<file path="src/rtl/lcd_pkg.sv">
// rtl/lcd_pkg.sv - shared HD44780 bus types, timing defaults and RS encodings
// Purpose: state enumeration for the read engine, default phase lengths in
//          50 MHz clock cycles, register-select encodings used by both the
//          reader and the write driver, and the phase-counter load helper.
// Ports:   none (package)
package lcd_pkg;

  typedef enum logic [2:0] {
    ST_IDLE,
    ST_SETUP,
    ST_EHIGH,
    ST_HOLD,
    ST_RECOV,
    ST_FINISH
  } lcd_rd_state_t;

  // Phase lengths in clock cycles; one full read cycle is 50 cycles (1 us).
  localparam int LCD_T_SETUP  = 8;
  localparam int LCD_T_EHIGH  = 25;
  localparam int LCD_T_HOLD   = 2;
  localparam int LCD_T_RECOV  = 15;
  localparam int LCD_POLL_MAX = 4095;

  // Wide enough for the longest phase (E high).
  localparam int LCD_PHASE_W  = 5;

  localparam logic LCD_RS_CMD  = 1'b0;
  localparam logic LCD_RS_DATA = 1'b1;

  // The phase counter terminates at zero, so a phase of N cycles loads N-1.
  function automatic logic [LCD_PHASE_W-1:0] phase_load(input int cycles);
    return LCD_PHASE_W'(cycles - 1);
  endfunction

endpackage

</file>
<file path="src/rtl/lcd_phase_counter.sv">
// rtl/lcd_phase_counter.sv - loadable down-counter timing each bus phase
// Purpose: reloaded by the FSM on every state entry; tc_o marks the last
//          cycle of the current phase.
// Ports:   clk_i      - clock
//          rst_ni     - asynchronous active-low reset
//          load_i     - reload strobe (state entry)
//          load_val_i - phase length minus one
//          tc_o       - terminal count, high while the count is zero
module lcd_phase_counter #(
  parameter int W = 5
) (
  input  logic         clk_i,
  input  logic         rst_ni,
  input  logic         load_i,
  input  logic [W-1:0] load_val_i,
  output logic         tc_o
);

  logic [W-1:0] cnt_q, cnt_d;

  always_comb begin
    cnt_d = cnt_q;
    if (load_i) begin
      cnt_d = load_val_i;
    end else if (cnt_q != '0) begin
      cnt_d = cnt_q - W'(1);
    end
  end

  always_ff @(posedge clk_i or negedge rst_ni) begin
    if (!rst_ni) begin
      cnt_q <= '0;
    end else begin
      cnt_q <= cnt_d;
    end
  end

  assign tc_o = (cnt_q == '0);

endmodule

</file>
<file path="src/rtl/lcd_bus_reader.sv">
// rtl/lcd_bus_reader.sv - HD44780 read-cycle engine with busy-flag polling
// Purpose: performs one status/data read on the shared LCD bus, or repeats
//          status reads until BF clears (bounded by POLL_MAX).
// Ports:   iCLK_50MHZ, iRST_N      - clock, async active-low reset
//          iREQ, iRS, iPOLL        - start pulse and latched request options
//          iDATA                   - LCD data pins from the pad
//          oBUS_OWN                - reader owns the LCD pins
//          LCD_RS, LCD_RW, LCD_E   - LCD control pins
//          oDATA, oBF, oAC         - last read byte, busy flag, address counter
//          oBUSY, oDONE, oTIMEOUT  - operation status
module lcd_bus_reader
  import lcd_pkg::*;
#(
  parameter int T_SETUP  = LCD_T_SETUP,
  parameter int T_EHIGH  = LCD_T_EHIGH,
  parameter int T_HOLD   = LCD_T_HOLD,
  parameter int T_RECOV  = LCD_T_RECOV,
  parameter int POLL_MAX = LCD_POLL_MAX
) (
  input  logic       iCLK_50MHZ,
  input  logic       iRST_N,
  input  logic       iREQ,
  input  logic       iRS,
  input  logic       iPOLL,
  input  logic [7:0] iDATA,
  output logic       oBUS_OWN,
  output logic       LCD_RS,
  output logic       LCD_RW,
  output logic       LCD_E,
  output logic [7:0] oDATA,
  output logic       oBF,
  output logic [6:0] oAC,
  output logic       oBUSY,
  output logic       oDONE,
  output logic       oTIMEOUT
);

  localparam int CNT_W = $clog2(POLL_MAX + 1);
  localparam logic [CNT_W-1:0] POLL_LIMIT = CNT_W'(POLL_MAX);

  lcd_rd_state_t          state_q, state_d;
  logic                   phase_load_en;
  logic [LCD_PHASE_W-1:0] phase_val;
  logic                   phase_tc;

  logic             rs_q, poll_q, own_q, busy_q, rw_q, e_q, done_q, timeout_q, bf_q;
  logic [7:0]       data_q;
  logic [6:0]       ac_q;
  logic [CNT_W-1:0] poll_cnt_q;
  logic             repoll;

  lcd_phase_counter #(.W(LCD_PHASE_W)) u_phase (
    .clk_i      (iCLK_50MHZ),
    .rst_ni     (iRST_N),
    .load_i     (phase_load_en),
    .load_val_i (phase_val),
    .tc_o       (phase_tc)
  );

  // The count is never incremented past the limit, so it cannot wrap.
  assign repoll = poll_q && bf_q && (poll_cnt_q < POLL_LIMIT);

  always_comb begin
    state_d       = state_q;
    phase_load_en = 1'b0;
    phase_val     = '0;
    case (state_q)
      ST_IDLE: if (iREQ) begin
        state_d = ST_SETUP; phase_load_en = 1'b1; phase_val = phase_load(T_SETUP);
      end
      ST_SETUP: if (phase_tc) begin
        state_d = ST_EHIGH; phase_load_en = 1'b1; phase_val = phase_load(T_EHIGH);
      end
      ST_EHIGH: if (phase_tc) begin
        state_d = ST_HOLD; phase_load_en = 1'b1; phase_val = phase_load(T_HOLD);
      end
      ST_HOLD: if (phase_tc) begin
        state_d = ST_RECOV; phase_load_en = 1'b1; phase_val = phase_load(T_RECOV);
      end
      ST_RECOV: if (phase_tc) begin
        if (repoll) begin
          state_d = ST_SETUP; phase_load_en = 1'b1; phase_val = phase_load(T_SETUP);
        end else begin
          state_d = ST_FINISH;
        end
      end
      ST_FINISH: state_d = ST_IDLE;
      default:   state_d = ST_IDLE;
    endcase
  end

  // Outputs are updated on the transition edge so they are valid for the
  // whole of the state they belong to.
  always_ff @(posedge iCLK_50MHZ or negedge iRST_N) begin
    if (!iRST_N) begin
      state_q    <= ST_IDLE;
      rs_q       <= LCD_RS_CMD;
      poll_q     <= 1'b0;
      own_q      <= 1'b0;
      busy_q     <= 1'b0;
      rw_q       <= 1'b0;
      e_q        <= 1'b0;
      done_q     <= 1'b0;
      timeout_q  <= 1'b0;
      bf_q       <= 1'b0;
      data_q     <= 8'h00;
      ac_q       <= 7'h00;
      poll_cnt_q <= '0;
    end else begin
      state_q <= state_d;
      done_q  <= 1'b0;
      case (state_q)
        ST_IDLE: if (iREQ) begin
          rs_q       <= iRS;
          poll_q     <= iPOLL && (iRS == LCD_RS_CMD);  // polling only makes sense on status reads
          poll_cnt_q <= '0;
          timeout_q  <= 1'b0;
          own_q      <= 1'b1;
          busy_q     <= 1'b1;
          rw_q       <= 1'b1;
        end
        ST_SETUP: if (phase_tc) e_q <= 1'b1;
        ST_EHIGH: if (phase_tc) begin
          e_q    <= 1'b0;
          data_q <= iDATA;
          if (rs_q == LCD_RS_CMD) begin
            bf_q <= iDATA[7];
            ac_q <= iDATA[6:0];
          end
        end
        ST_RECOV: if (phase_tc) begin
          if (repoll) begin
            poll_cnt_q <= poll_cnt_q + CNT_W'(1);
          end else begin
            done_q    <= 1'b1;
            busy_q    <= 1'b0;
            own_q     <= 1'b0;
            rw_q      <= 1'b0;
            rs_q      <= LCD_RS_CMD;
            // Still busy here in poll mode means the re-read budget ran out.
            timeout_q <= poll_q && bf_q;
          end
        end
        default: ;
      endcase
    end
  end

  assign oBUS_OWN = own_q;
  assign LCD_RS   = rs_q;
  assign LCD_RW   = rw_q;
  assign LCD_E    = e_q;
  assign oDATA    = data_q;
  assign oBF      = bf_q;
  assign oAC      = ac_q;
  assign oBUSY    = busy_q;
  assign oDONE    = done_q;
  assign oTIMEOUT = timeout_q;

endmodule

</file>
<file path="config.mk">
export PLATFORM = ihp-sg13g2
export DESIGN_NAME = lcd_bus_reader
export DESIGN_NICKNAME = d
export VERILOG_FILES = /design/src/rtl/lcd_pkg.sv /design/src/rtl/lcd_phase_counter.sv /design/src/rtl/lcd_bus_reader.sv
export SDC_FILE = /design/constraint.sdc
export NUM_CORES = 1
export LEC_CHECK = 0
export ABC_AREA = 1
export CORE_UTILIZATION = 40
export CTS_CLUSTER_SIZE = 5
export DETAILED_ROUTE_END_ITERATION = 12
export DONT_BUFFER_PORTS = 1
export SYNTH_ARGS = -nofsm -noshare
export SYNTH_HDL_FRONTEND = slang
export SYNTH_SLANG_ARGS = --single-unit
export TNS_END_PERCENT = 50
</file>
<file path="constraint.sdc">
create_clock -name iCLK_50MHZ -period 1.45 [get_ports iCLK_50MHZ]
set_input_delay 0.2175 -clock iCLK_50MHZ [delete_from_list [all_inputs] [get_ports iCLK_50MHZ]]
set_output_delay 0.2175 -clock iCLK_50MHZ [all_outputs]
set_load 0.03 [all_outputs]
</file>
* Yosys cells after proc, flatten, opt, wreduce, memory -nomap -nowiden *
Cells that the tools add are included.

operators by class
  reductions and logical operators = 17
  bitwise logic cells = 2
  $lt $le $gt $ge = 1
  add/subtract/negate cells = 2
  equal/unequal tests = 11
  multiplexer cells = 41

operator list
  kind                                                                 count
  12-bit two-way mux                                                   3
  3-bit two-way mux                                                    9
  5-bit case mux with 5 select lines                                   1
  12-bit case mux with 2 select lines                                  1
  1-bit two-way mux                                                    17
  5-bit two-way mux                                                    3
  3-bit case mux with 5 select lines                                   1
  2-bit inequality test (second input constant)                        7
  12-bit by 1-bit adder with 12-bit output (second input constant)     1
  12-bit less-than comparator (second input constant)                  1
  1-bit case mux with 2 select lines                                   4
  4-bit AND reduction                                                  2
  3-bit by 2-bit == test with 1-bit output (second input constant)     2
  3-bit AND reduction                                                  2
  2-bit nonzero test                                                   3
  5-bit zero test                                                      1
  5-bit AND reduction                                                  1
  5-bit nonzero test                                                   1
  5-bit by 1-bit subtractor with 5-bit output (second input constant)  1
  4-bit two-way mux                                                    1
  2-bit AND reduction                                                  2
  3-bit by 1-bit == test with 1-bit output (second input constant)     1
  3-bit == test (second input constant)                                1
  1-bit logical AND                                                    3
  other kinds (4)                                                      5

storage, ports and cells
  word-level logic and storage cells = 86
  flip-flop bits (word level) = 42

* Depth between registers and ports, before layout *
Gate-level depths: netlist of the first run.

  depth in word-level cells = 6
  depth in mapped cells = 14
  mapped depth without buffers = 13

* Cells and area by module *
Synthesis of the first run repeated with hierarchy kept, for this count alone.

unflattened totals
  cells, all modules = 258
  area, all modules = 3788.5 sq um

by module, submodules not included
  module             instances  area an instance (sq um)  cells an instance
  lcd_bus_reader     1          3293.1                    222
  lcd_phase_counter  1          495.3                     36

* Worst setup path before layout of the first run *
Ideal clock, no wire load.

  kind = flip-flop to flip-flop
  from = register poll_cnt_q[0]
  to = register u_phase.cnt_q[1]
  data arrival time = 1.203 ns
  setup slack = 0.122 ns
  stages on the path, launching flop included = 13
  data required time = 1.325 ns
  path through = dfrbpq_1 -> nand2_2 -> nor3_2 -> nand4_1 -> nor3_2 -> nand4_1 -> nand2_1 -> nand2_2 -> nand2_2 -> buf_8 -> nand2_2 -> nor2_2 -> a21oi_1

between the ends
  longest elaborated chain between the ends = 6
  elaborated cells between the ends (all ways) = 10
  classes of those cells = order compare: 1; mux: 7; reduce/logical: 2

RTL lines
  item                                                                                      line                     RTL
  start: declaration                                                                        lcd_bus_reader.sv:49     logic [CNT_W-1:0] poll_cnt_q;
  start signal: assignment                                                                  lcd_bus_reader.sv:133    poll_cnt_q <= poll_cnt_q + CNT_W'(1);
  12-bit less-than comparator *                                                             lcd_bus_reader.sv:61     assign repoll = poll_q && bf_q && (poll_cnt_q < POLL_LIMIT);
  1-bit logical AND *                                                                       lcd_bus_reader.sv:61
  3-bit two-way mux or 1-bit two-way mux (tied branches)                                    lcd_bus_reader.sv:81     if (repoll) begin
  3-bit two-way mux or 1-bit two-way mux (tied branches)                                    lcd_bus_reader.sv:80     ST_RECOV: if (phase_tc) begin
  5-bit case mux with 5 select lines or 1-bit case mux with 3 select lines (tied branches)  lcd_bus_reader.sv:67     case (state_q)
  5-bit two-way mux or 2-bit nonzero test (tied branches)                                   n/a
  end signal: assignment                                                                    lcd_phase_counter.sv:34  cnt_q <= cnt_d;
  end: declaration                                                                          lcd_phase_counter.sv:19  logic [W-1:0] cnt_q, cnt_d;

Mark *: on every way between the ends. The rest lies on a longest branch, timed or not.
A chain may end at the register's enable or synchronous reset.

* Worst setup path after layout of the first run *
  from = register poll_cnt_q[0]
  to = register poll_cnt_q[6]

between the ends
  longest elaborated chain between the ends = 4
  elaborated cells between the ends (all ways) = 8
  classes of those cells = add/sub: 1; order compare: 1; eq/ne: 1; mux: 3; reduce/logical: 2

RTL lines
  item                                                                                     line
  12-bit by 1-bit adder with 12-bit output or 12-bit less-than comparator (tied branches)  lcd_bus_reader.sv:133, lcd_bus_reader.sv:61
  12-bit two-way mux or 1-bit logical AND (tied branches)                                  lcd_bus_reader.sv:132, lcd_bus_reader.sv:61
  12-bit two-way mux or 2-bit inequality test (tied branches)                              n/a
  12-bit case mux with 2 select lines or 4-bit AND reduction (tied branches)               n/a

Parallel ways exist; a longest one is shown, timed or not. The select of a mux whose other input is x is not followed.

==> results.md, run 1 <==
- The number of cells on the worst reg-to-reg path is 12.
- By area, the combinational part of the netlist is dominated by simple AND/OR/NAND/NOR gates.
- The vertical extent of the die is about 130 um.
- The count of state elements after synthesis is 42.
- The total via count in the routed design is 1554.
- The clock reaches the later pin of the worst-skew pair after 0.23 ns.
- The clock arrives with just under 0.007 ns of skew.
- The clock root buffer is buf_4.
- The worst register-to-register path ends at poll_cnt_q[6].
- The final number of max-transition violations is 0.
- After layout, the minimum clock period comes to 1.418 ns.
- For this run, the number of Yosys warnings is 1.
- At the pin with the least slew margin, the transition time is roughly 0.40 ns.
- The first-pass iteration count of the detailed router is 4.
- After detailed routing, the average wire length per cell comes to 21.55 um.
- Sequential cells account for 61.8% of the total power.
- The slack of the worst reg-to-reg path is about 0.032 ns.
- The sum of overflow across all layers after global routing is 0.
- Summed over all instances, the cell type with the most area after synthesis is dfrbpq_1.
- The floorplan has 24 rows.
- The tool flagged a number of max-cap violations equal to 0.
- In the layout the commonest cells are inv_1, dfrbpq_1, nand2_1, nor2_1, a21oi_1.
- The number of max-fanout violations in the final report is 0.
- TritonCTS built the clock tree.
- The pin count of the biggest net entering global routing is 43.
- Counting along the longest clock path gives a buffer depth of 2.
- The number of failing setup endpoints in the final timing report is 0.
- Of the total power, the share spent switching nets is 25.58%.
- The category of the critical setup timing path is reg -> reg.
- The combinational share of power is 21.3%.
- Yosys attributes the largest share of cell area to dfrbpq_1, nand2_1, a21oi_1.
- The count of final hold-check violations is 0.
- On the critical path, the stage with the largest delay is an instance of dfrbpq_2.
- The clock drives 42 sinks.
- For this floorplan the total number of well-tap instances is 0.
- The critical path goes through nand2_2, nor3_2, nand4_1, nor3_2, nand4_1, nand2_1, nand2_2, nand2_2, inv_2, buf_8, a21oi_1, nor2_1.
- The number of diodes is 0.
- The post-synthesis instance area is 3674 um2.
- The clock network fraction of total power is around 17%.
- The cell area power density is 755.1 nW/um2.
- The via count of the first global-routing pass is 1600.
- The mean area per synthesized cell is 15.77 um2.
- The remaining routing DRC violations is 0.
- In this run the count of I/O pins placed on the die edge is 36.
- Of the cells placed in the final design, the portion with a size suffix greater than 1 is 15.87%.
- The core region is 8666 um2.
- The detail route stage leaves a number of antenna-violating nets equal to 0.
- The DRC marker count from the first detailed-route iteration is 76.
- Summed over all nets, the switching power comes to slightly below 0.8 mW.
- The headroom to the max-slew limit is 84.18%.
- The total power is about 3.1 mW.
- Sequential elements use a little under three fifths of the synthesized area.
- The starting density of the core is 42.40%.
- The initial antenna violation count is 0.
- The HPWL after detailed placement is 4209 um.
- Cell internal power was estimated by the tool at 2.281 mW.
- The number of buffers created by CTS is 9.
- Summing the areas of all xor and xnor instances in the mapped netlist gives 0.3951% of the synthesized area.
- The critical register-to-register path startpoint is poll_cnt_q[0].
- The kind of end point of the critical path is a register.
- The H-tree depth is 3.
- After Yosys synthesis, and, or, nand and nor cells account for between 20 and 25% of the synthesized area.
- The peak per-stage delay on the critical path is 0.20 ns.
- The per-cell via count in the routed design is 5.734.
- The worst setup path is launched from a register.
- Compared with the post-synthesis result, the final layout area differs by 10.47%.
- The area of the die is 17120 um2.
- The most numerous cell on the critical path is nand2_2.
- IR analysis of the VDD net gives a maximum drop of between 5 and 6 mV.
- The wire length of the first global-routing pass is 9331 um.
- Of the available clock period, the critical path in the final layout requires 97.81%.
- For this block, the routed nets add up to 5841 um of wire.
- The total number of nets in the final design is 280.
- In the global route stage, overall resource usage came out at 4.849%.
- The fraction of the core area covered by cells at the end of the flow is 46.84%.
- The port buffer count is 0.
- Setup repair after global routing could not meet its margin everywhere.
- The fmax is 705.1 MHz.
- Synthesis produced a netlist whose cell count is approximately 230.
- STA puts the critical path data arrival time at 1.54 ns.
- The synthesized netlist devotes 13.53% of its cell area to compound gates.
- The post-synthesis mux area share is 0.4938%.
- After clock tree synthesis, the flow added hold-fix buffers numbering 0.
- The final weighted congestion in routability-driven placement is 0.4927.
- The worst hold path belongs to the class in -> async.
- The leading cell type in the layout, fill and taps excluded is inv_1.
- The floorplan die width is roughly 130 um.
- In this run the static leakage power is 302.8 nW.
- The required time of the critical path is 1.57 ns.
- Clock-pin slew was measured on the worst setup and hold paths at 0.04 ns.
- Among all flip-flop cells after synthesis, the most frequent one is dfrbpq_1.
- The distinct cell type count after synthesis is 27.
- Synthesis produced a netlist with a net count of 246.
- Of all nets on the critical path, the largest fanout is 7.
- The synthesized design devotes to its leading area cell type 56.00% of total area.
- The flow ran to the end, and the final reports show no timing, DRC or antenna violations.
## sequential cells by signal, indices dropped and copies added, names as in the netlist
register       cells
poll_cnt_q        12
oDATA              8
oAC                7
u_phase.cnt_q      5
state_q            3
LCD_E              1
LCD_RS             1
LCD_RW             1
oBF                1
oDONE              1
oTIMEOUT           1
poll_q             1
## worst max-delay path, delay by kind of cell, from the launching register on
family | cells | cell delay [ns]
simple gates | 9 | 0.89
flops | 1 | 0.20
buf+inv | 2 | 0.16
compound gates | 1 | 0.07
## what timing repair did
action                     4_1_cts  5_1_grt
setup buffers                    0       11
setup endpoints to repair        0       23
resized for setup                0       15
## metrics by stage
step                TNS (ns)  area, um2  hold WS (ns)  cells  worst slack [ns]
floorplan                  0       3674        0.2618    233            0.1218
global placement           0       3739        0.2773    245            0.1121
detailed placement         0       3739        0.2813    245           0.03157
CTS                        0       3903       0.08790    260          0.007079
global route          -1.202       4059       0.08294    271          -0.09730
finish                     0       4059       0.08689    271           0.03180
## power by group through the flow
stage          registers, mW  clock network, mW  logic [mW]
2_1_floorplan           1.86                  0       0.510
3_3_place_gp            1.91                  0       0.510
3_5_place_dp            1.91                  0       0.517
4_1_cts                 1.89              0.529       0.519
5_1_grt                 1.91              0.573       0.734
6_report                1.90              0.517       0.653
## how the worst max path moves through the flow
stage / endpoint / start / depth (start not counted)
2_1_floorplan: u_phase.cnt_q[1] / poll_cnt_q[0] / 12
3_3_place_gp: poll_cnt_q[11] / poll_cnt_q[0] / 12
3_5_place_dp: poll_cnt_q[8] / poll_cnt_q[1] / 11
4_1_cts: poll_cnt_q[9] / poll_cnt_q[1] / 11
5_1_grt: u_phase.cnt_q[3] / poll_cnt_q[0] / 11
6_report: poll_cnt_q[6] / poll_cnt_q[0] / 12
## layer usage
metal	GRT usage [%]	vias up	wire [um]	share of wire [%]
Metal4	0	0	33	0.56
Metal5	0	-	0	0
Metal1	-	847	-	-
Metal3	7.686	7	2642	45
Metal2	12.29	700	3165	54
## Yosys cell counts, types with 2 or more instances
cell type,count
inv_1,34
a21oi_2,2
o21ai_1,23
nand2_2,4
dfrbpq_1,42
nand2_1,35
a21oi_1,26
buf_1,4
nor2_2,5
nor2_1,27
nor2b_1,2
nand3_1,4
inv_2,2
nand2b_1,5
nor3_2,2
nor3_1,4
nand4_1,2
## cell type report
type	instances	area (um2)
clock buffer	9	130.6
clock inverter	6	32.66
fill	533	4607
inverter	37	210.5
multi-input combinational	147	1315
sequential	42	2063
timing repair buffer	30	306.6
## kinds of logic (layout without fill, tap and decap cells)
kind of cell | count (synthesis) | count (layout)
DFF | 42 | 42
buffers and inverters | 44 | 82
xor gates and xnor gates | 1 | 1
and+or+nand+nor | 92 | 92
muxes | 1 | 1
AOI/OAI and AO/OA | 53 | 53
No activity file was read; power rests on OpenSTA's default activity.
==> inputs of run 2 (changes only) <==
--- a/config.mk
+++ b/config.mk
@@ -5,7 +5,6 @@
 export SDC_FILE = /design/constraint.sdc
 export NUM_CORES = 1
 export LEC_CHECK = 0
-export ABC_AREA = 1
 export CORE_UTILIZATION = 40
 export CTS_CLUSTER_SIZE = 5
 export DETAILED_ROUTE_END_ITERATION = 12
==> results.md, run 2 <==
- Setup repair after global routing left no endpoint under its margin.
- The post-route clock skew is 0.007440 ns (+0.0004941 ns).
- The core region area was 8622 um2 (-0.50%).
- Leaving out fill and tap cells, the most frequent cell in the layout is dfrbpq_1.
- The placement-stage worst setup slack is 0.1252 ns (+0.09359 ns).
- The share of synthesized area occupied by flip-flops and latches is 56.39% (+0.39 points).
- The distinct cell type count after synthesis was 28 (+3.7%).
- The vertical extent of the die is 130.5 um (-0.25%).
- The number of violations of the max-capacitance limit is 0 (unchanged).
- The internal power is 1.765 mW (-23%).
- The area fraction in and, or, nand and nor cells after synthesis is 20.34% (-0.45 points).
- The final clock period utilization by the worst path is 91.80% (-6.0 points).
- The count of state elements after synthesis is 42 (unchanged).
- The initial antenna violation count is 0 (unchanged).
- The worst IR drop on VDD was 3.692 mV (-31%).
- The post-synthesis instance area is 3649 um2 (-0.69%).
- The total wirelength of the detailed-routed design is 6140 um (+5.1%).
- The final weighted congestion in routability-driven placement was 0.4758 (-3.4%).
- Ranked by total cell area, the synthesized netlist is headed by dfrbpq_1, mux2_1, o21ai_1.
- In the layout the commonest cells are dfrbpq_1, mux2_1, o21ai_1, nand2_1, inv_1.
- The wire length of the first global-routing pass came to 9950 um (+6.6%).
- The number of buffers between clock root and the deepest sink is 2 (unchanged).
- Walking the worst path, the cells encountered are nor3_2, and2_1, nand3_1, buf_1, buf_1, mux2_1.
- The CTS tree is built.
- The number of tap instances is 0 (unchanged).
- The placed instance area came to 3698 um2 (-1.1%).
- The slowest library cell on the worst path is dfrbpq_1.
- The clock latency on the worst-skew pair is 0.23 ns (about the same).
- The number of cells produced by synthesis was 194 (-17%).
- The largest fanout on the critical path was 6 (-1).
- The net switching component of the power is 0.2958 mW (-62%).
- The number of max-fanout violations in the final report is 0 (unchanged).
- The fraction of the core area covered by cells at the end of the flow is 44.78% (-2.1 points).
- The area of all placed cells without fillers is 3861 um2 (-4.9%).
- The sum of overflow across all layers after global routing is 0 (unchanged).
- The root buffer cell chosen for the clock tree is buf_4.
- The per-cell via count in the routed design is 6.699 (+17%).
- The number of diodes was 0 (unchanged).
- The fill cell instance count of the final layout is 518 (-2.8%).
- The via count of the first global-routing pass is 1531 (-4.3%).
- By area, the combinational part of the netlist is dominated by simple AND/OR/NAND/NOR gates.
- The global-route total usage across every layer is 5.255% (+0.41 points).
- The yosys synthesis warning count was 1 (unchanged).
- The ratio of cells with drive above 1 in the final layout is 6.393% (-9.5 points).
- The critical path is of the reg -> reg type.
- The first-pass iteration count of the detailed router is 4 (unchanged).
- The xor-xnor portion of the synthesized cell area is 0.7957% (+0.40 points).
- The count of buffers added by post-CTS timing repair for setup is 0 (unchanged).
- The sink count of the clock tree is 42 (unchanged).
- The remaining antenna violation count is 0 (unchanged).
- The register share of total power is 74.8% (+13 points).
- The synthesized net count is 207 (-16%).
- The minimum period implied by the final worst setup slack is 1.331 ns (-0.08703 ns).
- The required time of the critical path is 1.56 ns (about the same).
- The pin slew with the least headroom to its limit is 0.4029 ns (+0.006224 ns).
- The final number of max-transition violations came to 0 (unchanged).
- The flip-flop count of the largest register, all copies and words added came to 12 (unchanged).
- The nature of the critical path startpoint is a register.
- The fraction of the mapped netlist area in compound gates is 10.14% (-3.4 points).
- The starting density of the core is 42.32% (-0.080 points).
- The count of final hold-check violations is 0 (unchanged).
- The number of cell rows is 24 (unchanged).
- Sorting the synthesized cells by how often they occur yields dfrbpq_1, mux2_1, o21ai_1.
- The number of gates resized after cts is 0 (unchanged).
- The total via count in the routed design was 1467 (-5.6%).
- The final worst-path setup slack is 0.1188 ns (+0.08703 ns).
- The area share of the largest cell type after synthesis was 56.39% (+0.39 points).
- The port buffer count is 0 (unchanged).
- The mean area per synthesized cell is 18.81 um2 (+19%).
- The H-tree depth is 3 (unchanged).
- The most numerous cell on the critical path is buf_1.
- The data arrival at the endpoint of the critical path is 1.44 ns (-0.10 ns).
- The peak per-stage delay on the critical path is 0.23 ns (+0.03 ns).
- The area of the die is 17030 um2 (-0.50%).
- The clock network fraction of total power is 24.8% (+7.9 points).
- The fmax is 751.2 MHz (+6.5%).
- The count of placed standard cells including taps was 204 (-17%).
- The remaining routing DRC violations is 0 (unchanged).
- The combinational share of power is 0.5% (-21 points).
- The headroom to the max-slew limit is 83.93% (-0.25 points).
- The fraction of power spent switching nets is 14.35% (-11 points).
- The pin count of the biggest net entering global routing was 43 (unchanged).
- The hold buffer count at CTS is 0 (unchanged).
- The largest total area in the synthesized netlist belongs to dfrbpq_1.
- The register with the most flip-flops in the final layout is poll_cnt_q.
- The classification of the worst-slack hold path is in -> async.
- The run finished with clean final reports.
- The cell area power density is 533.9 nW/um2 (-29%).
- The number of buffers created by CTS is 9 (unchanged).
- In the post-synthesis netlist, the cell with the most instances is dfrbpq_1.
- The clock-pin slew reported for the worst setup and hold paths after clock tree synthesis was 0.05 ns (about the same).
- The area growth from synthesis to layout is 5.818%.
- The number of failing setup endpoints in the final timing report is 0 (unchanged).
- The number of standard cells in the layout, taps in and fillers out was 219 (-19%).
- The floorplan die width came to 130.5 um (-0.25%).
- The total leakage power was 312.3 nW (+3.2%).
- STA classifies the critical path endpoint as a register.
- The placed wire-length estimate after detailed placement is 4597 um (+9.2%).
- The number of I/O pins is 36 (unchanged).
- The final setup TNS came to 0 ns (unchanged).
- The post-synthesis mux area share is 8.951% (+8.5 points).
- The total number of nets in the final design is 228 (-19%).
- The wire length per cell after detailed routing came to 28.04 um (+30%).
- The DRC marker count from the first detailed-route iteration is 110 (+45%).
- For this run, the leading register cell type out of synthesis is dfrbpq_1.
-- run 2: cell types whose count changed after synthesis, sizes merged, moves of 4 or more --
cell   before  now
mux2        1   18
nand2      39   17
a21o        1    6
nand3       4    8
or3         0    4
or2         0    4
nor2       32   11
a21oi      28    8
o21ai      23   18
inv        37   10
and2        0    4
nor3        6   12
nand4       2    8
-- run 2: power groups by stage --
stage               Clock [mW]  Combinational, mW  Sequential (mW)
CTS                      0.519            0.00956             1.54
detailed placement           0            0.00965             1.56
global placement             0            0.00916             1.56
finish                   0.511            0.00951             1.54
floorplan                    0             0.0121             1.55
global route             0.563             0.0105             1.54
-- run 2: layer usage --
metal	track usage, %	part of all wire, %	wire (um)	up-vias
Metal3	8.613	45	2750	20
Metal2	12.91	53	3269	677
Metal1	-	-	-	770
Metal4	0.02740	2.0	120	0
Metal5	0	0	0	-
-- run 2: worst max-delay path: cells and delay by family, from the launching register on --
| family | cells | cell delay [ns] |
|---|---|---|
| mux | 1 | 0.16 |
| simple gates | 3 | 0.47 |
| buf+inv | 2 | 0.35 |
| flops | 1 | 0.23 |
-- run 2: cells by family after synthesis --
kind of cell | Yosys count
buffers and inverters | 16
AND/OR/NAND/NOR | 79
XOR/XNOR | 2
multiplexers | 18
AO/OA/AOI/OAI | 37
flip-flops | 42
-- run 2: final cells by class --
cell class	instances	area, um2	share of cell area, %
clock inverters	6	32.66	0.8459
flip-flops and latches	42	2058	53.29
clock buffers	9	130.6	3.383
inverters	10	54.43	1.410
multi-input cells	136	1468	38.02
repair buffers	16	117.9	3.055
-- run 2: through the flow --
stage	hold slack [ns]	total power [mW]
after floorplan	0.2872	1.565
after global routing	0.06602	2.115
after global placement	0.3077	1.569
final	0.08342	2.061
after CTS	0.08965	2.071
after detailed placement	0.3102	1.570
-- run 2: worst paths after layout --
kind	cells after the start	endpoint	slack, ns	from
setup / recovery	6	oDATA[5]	0.12	u_phase.cnt_q[0]
hold / removal	0	oTIMEOUT	0.08	iRST_N
setup reg to reg	6	oDATA[5]	0.12	u_phase.cnt_q[0]
hold reg to reg	2	poll_cnt_q[11]	0.32	poll_cnt_q[11]
max in group asynchronous	0	oAC[2]	1.34	iRST_N
min in group iCLK_50MHZ	1	oDATA[4]	0.11	iDATA[4]
==> inputs of run 3 (changes only) <==
--- a/config.mk
+++ b/config.mk
@@ -5,6 +5,7 @@
 export SDC_FILE = /design/constraint.sdc
 export NUM_CORES = 1
 export LEC_CHECK = 0
+export CORE_ASPECT_RATIO = 0.6
 export CORE_UTILIZATION = 40
 export CTS_CLUSTER_SIZE = 5
 export DETAILED_ROUTE_END_ITERATION = 12
==> results.md, run 3 (same netlist as run 2, synthesis figures left out) <==
- The run finished with clean final reports.
- The critical register-to-register path startpoint is u_phase.cnt_q[0].
- The area of all placed cells without fillers is 3852 um2 (-0.23%).
- The post-route clock skew is 0.004849 ns (-0.002590 ns).
- The peak per-stage delay on the critical path is 0.22 ns (about the same).
- The total leakage power is 327.1 nW (+4.7%).
- The number of gates resized after cts is 0 (unchanged).
- The total wirelength of the detailed-routed design is 6180 um (+0.65%).
- The H-tree depth is 3 (unchanged).
- The category of the critical setup timing path is reg -> reg.
- The wire length of the first global-routing pass was 10380 um (+4.3%).
- The final weighted congestion in routability-driven placement is 0.4733 (-0.53%).
- For this design, the slowest cell found on the critical path is dfrbpq_1.
- The clock-pin slew reported for the worst setup and hold paths after clock tree synthesis was 0.04 ns (about the same).
- The starting density of the core is 41.34% (-0.97 points).
- The area of the die is 17250 um2 (+1.3%).
- The final number of max-transition violations is 0 (unchanged).
- STA classifies the critical path endpoint as a register.
- The number of diodes is 0 (unchanged).
- TritonCTS built the clock tree.
- The number of cell rows was 19 (-21%).
- The DRC marker count from the first detailed-route iteration is 49 (-55%).
- The vertical extent of the die came to 109.0 um (-16%).
- The worst reg2reg path depth is 6 (unchanged).
- The final setup TNS is 0 ns (unchanged).
- The clock latency on the worst-skew pair is 0.22 ns (about the same).
- The total power is 2.053 mW (-0.42%).
- In this run the worst setup path begins at u_phase.cnt_q[0].
- The clock root buffer is buf_4.
- The number of max-fanout violations in the final report came to 0 (unchanged).
- The nature of the critical path startpoint is a register.
- The global-route total usage across every layer is 5.281% (+0.026 points).
- The slack of the worst reg-to-reg path came to 0.14 ns (+0.02 ns).
- The number of buffers created by CTS is 9 (unchanged).
- The remaining routing DRC violations is 0 (unchanged).
- The register containing the most flip-flops in the final layout is poll_cnt_q.
- The hold buffer count at CTS is 0 (unchanged).
- The critical path goes through nor3_2, and2_1, nand3_1, buf_1, buf_1, mux2_1.
- The pin slew with the least headroom to its limit is 0.3924 ns (-0.01050 ns).
- The library cell used most frequently in the layout, excluding fill and tap cells, is dfrbpq_1.
- The number of failing setup endpoints in the final timing report came to 0 (unchanged).
- The most numerous cell on the critical path is buf_1.
- The count of buffers added by post-CTS timing repair for setup is 0 (unchanged).
- The worst IR drop on VDD is 4.461 mV (+21%).
- The port buffer count is 0 (unchanged).
- The floorplan die width is 158.3 um (+21%).
- The sink count of the clock tree came to 42 (unchanged).
- The core region area came to 8825 um2 (+2.4%).
- The number of tap instances is 0 (unchanged).
- The multi-input logic area is 1468 um2 (unchanged).
- The per-cell via count in the routed design is 6.601 (-1.5%).
- The remaining antenna violation count is 0 (unchanged).
- The via count of the first global-routing pass is 1607 (+5.0%).
- The first-pass iteration count of the detailed router is 4 (unchanged).
- The final clock period utilization by the worst path was 90.57% (-1.2 points).
- The number of standard cells in the layout, taps in and fillers out is 218 (-0.46%).
- The placed instance area was 3689 um2 (-0.25%).
- The placed wire-length estimate after detailed placement is 4771 um (+3.8%).
- The wire length per cell after detailed routing was 28.35 um (+1.1%).
- The data arrival at the endpoint of the critical path is 1.42 ns (-0.02 ns).
- The classification of the worst-slack hold path is in -> async.
- The area taken by flip-flops and latches is 2058 um2 (unchanged).
- The minimum period implied by the final worst setup slack was 1.313 ns (-0.01785 ns).
- The ratio of cells with drive above 1 in the final layout was 5.963% (-0.43 points).
- The initial antenna violation count was 0 (unchanged).
- The required time of the critical path is 1.55 ns (about the same).
- The cell area power density is 532.9 nW/um2 (-0.19%).
- Compared with the post-synthesis result, the final layout area differs by 5.569%.
- The count of final hold-check violations came to 0 (unchanged).
- The number of violations of the max-capacitance limit is 0 (unchanged).
- The number of buffers between clock root and the deepest sink is 2 (unchanged).
- The fmax is 761.4 MHz (+1.4%).
- Setup repair after global routing left no endpoint under its margin.
- The total via count in the routed design came to 1439 (-1.9%).
- The pin count of the biggest net entering global routing came to 43 (unchanged).
- The flip-flop count of the largest register, all copies and words added is 12 (unchanged).
- The count of placed standard cells including taps is 203 (-0.49%).
- The largest fanout on the critical path came to 7 (+1).
- The sum of overflow across all layers after global routing is 0 (unchanged).
- The number of I/O pins is 36 (unchanged).
- The fill cell instance count of the final layout is 522 (+0.77%).
- The total number of nets in the final design is 227 (-0.44%).
- In this run the critical register-to-register path is captured at oDATA[1].
- The headroom to the max-slew limit came to 84.35% (+0.42 points).
- In the layout the commonest cells are dfrbpq_1, mux2_1, o21ai_1, nand2_1, inv_1.
[run 3: cell count changes in the layout (fill, tap and decap cells not counted)]
cell   before  now
buf_2       1    0
[run 3: layer usage]
layer,global-route usage [%],routed length (um),vias up
Metal1,-,-,763
Metal2,11.34,2999,660
Metal3,9.855,3137,16
Metal4,0.02572,43,0
Metal5,0,0,-
[run 3: worst max path at each step]
stage | endpoint | cells past startpoint | slack [ns]
6_report | oDATA[1] | 6 | 0.14
5_1_grt | oDATA[6] | 6 | 0.007
4_1_cts | oDATA[1] | 6 | 0.12
3_5_place_dp | oDATA[5] | 6 | 0.14
3_3_place_gp | oDATA[1] | 6 | 0.19
2_1_floorplan | oBF | 7 | 0.20
[run 3: cell type report]
type,instances,share of cell area (%)
clock buffer,9,3.391
clock inverter,6,0.8479
inverter,10,1.413
multi-input combinational,136,38.11
sequential,42,53.42
timing repair buffer,15,2.826
[run 3: worst max-delay path, delay by kind of cell, from the launching register on]
family                 cells  cell delay [ns]
buffers and inverters      2             0.31
DFF                        1             0.22
muxes                      1             0.17
and+or+nand+nor            3             0.49
[run 3: stage by stage]
| stage | util, % | hold slack [ns] | setup WS, ns |
|---|---|---|---|
| global placement | 41.80 | 0.3079 | 0.1872 |
| floorplan | - | 0.2872 | 0.1998 |
| finish | 43.65 | 0.09510 | 0.1367 |
| global route | 43.65 | 0.08983 | 0.007271 |
| CTS | 43.65 | 0.09782 | 0.1153 |
| detailed placement | 41.80 | 0.3153 | 0.1410 |
[run 3: report_power, final]
group	switching, mW	internal [mW]	total (mW)
clock network	0.262	0.240	0.503
logic	0.00221	0.00699	0.00922
registers	0.0230	1.52	1.54
total	0.287	1.77	2.05
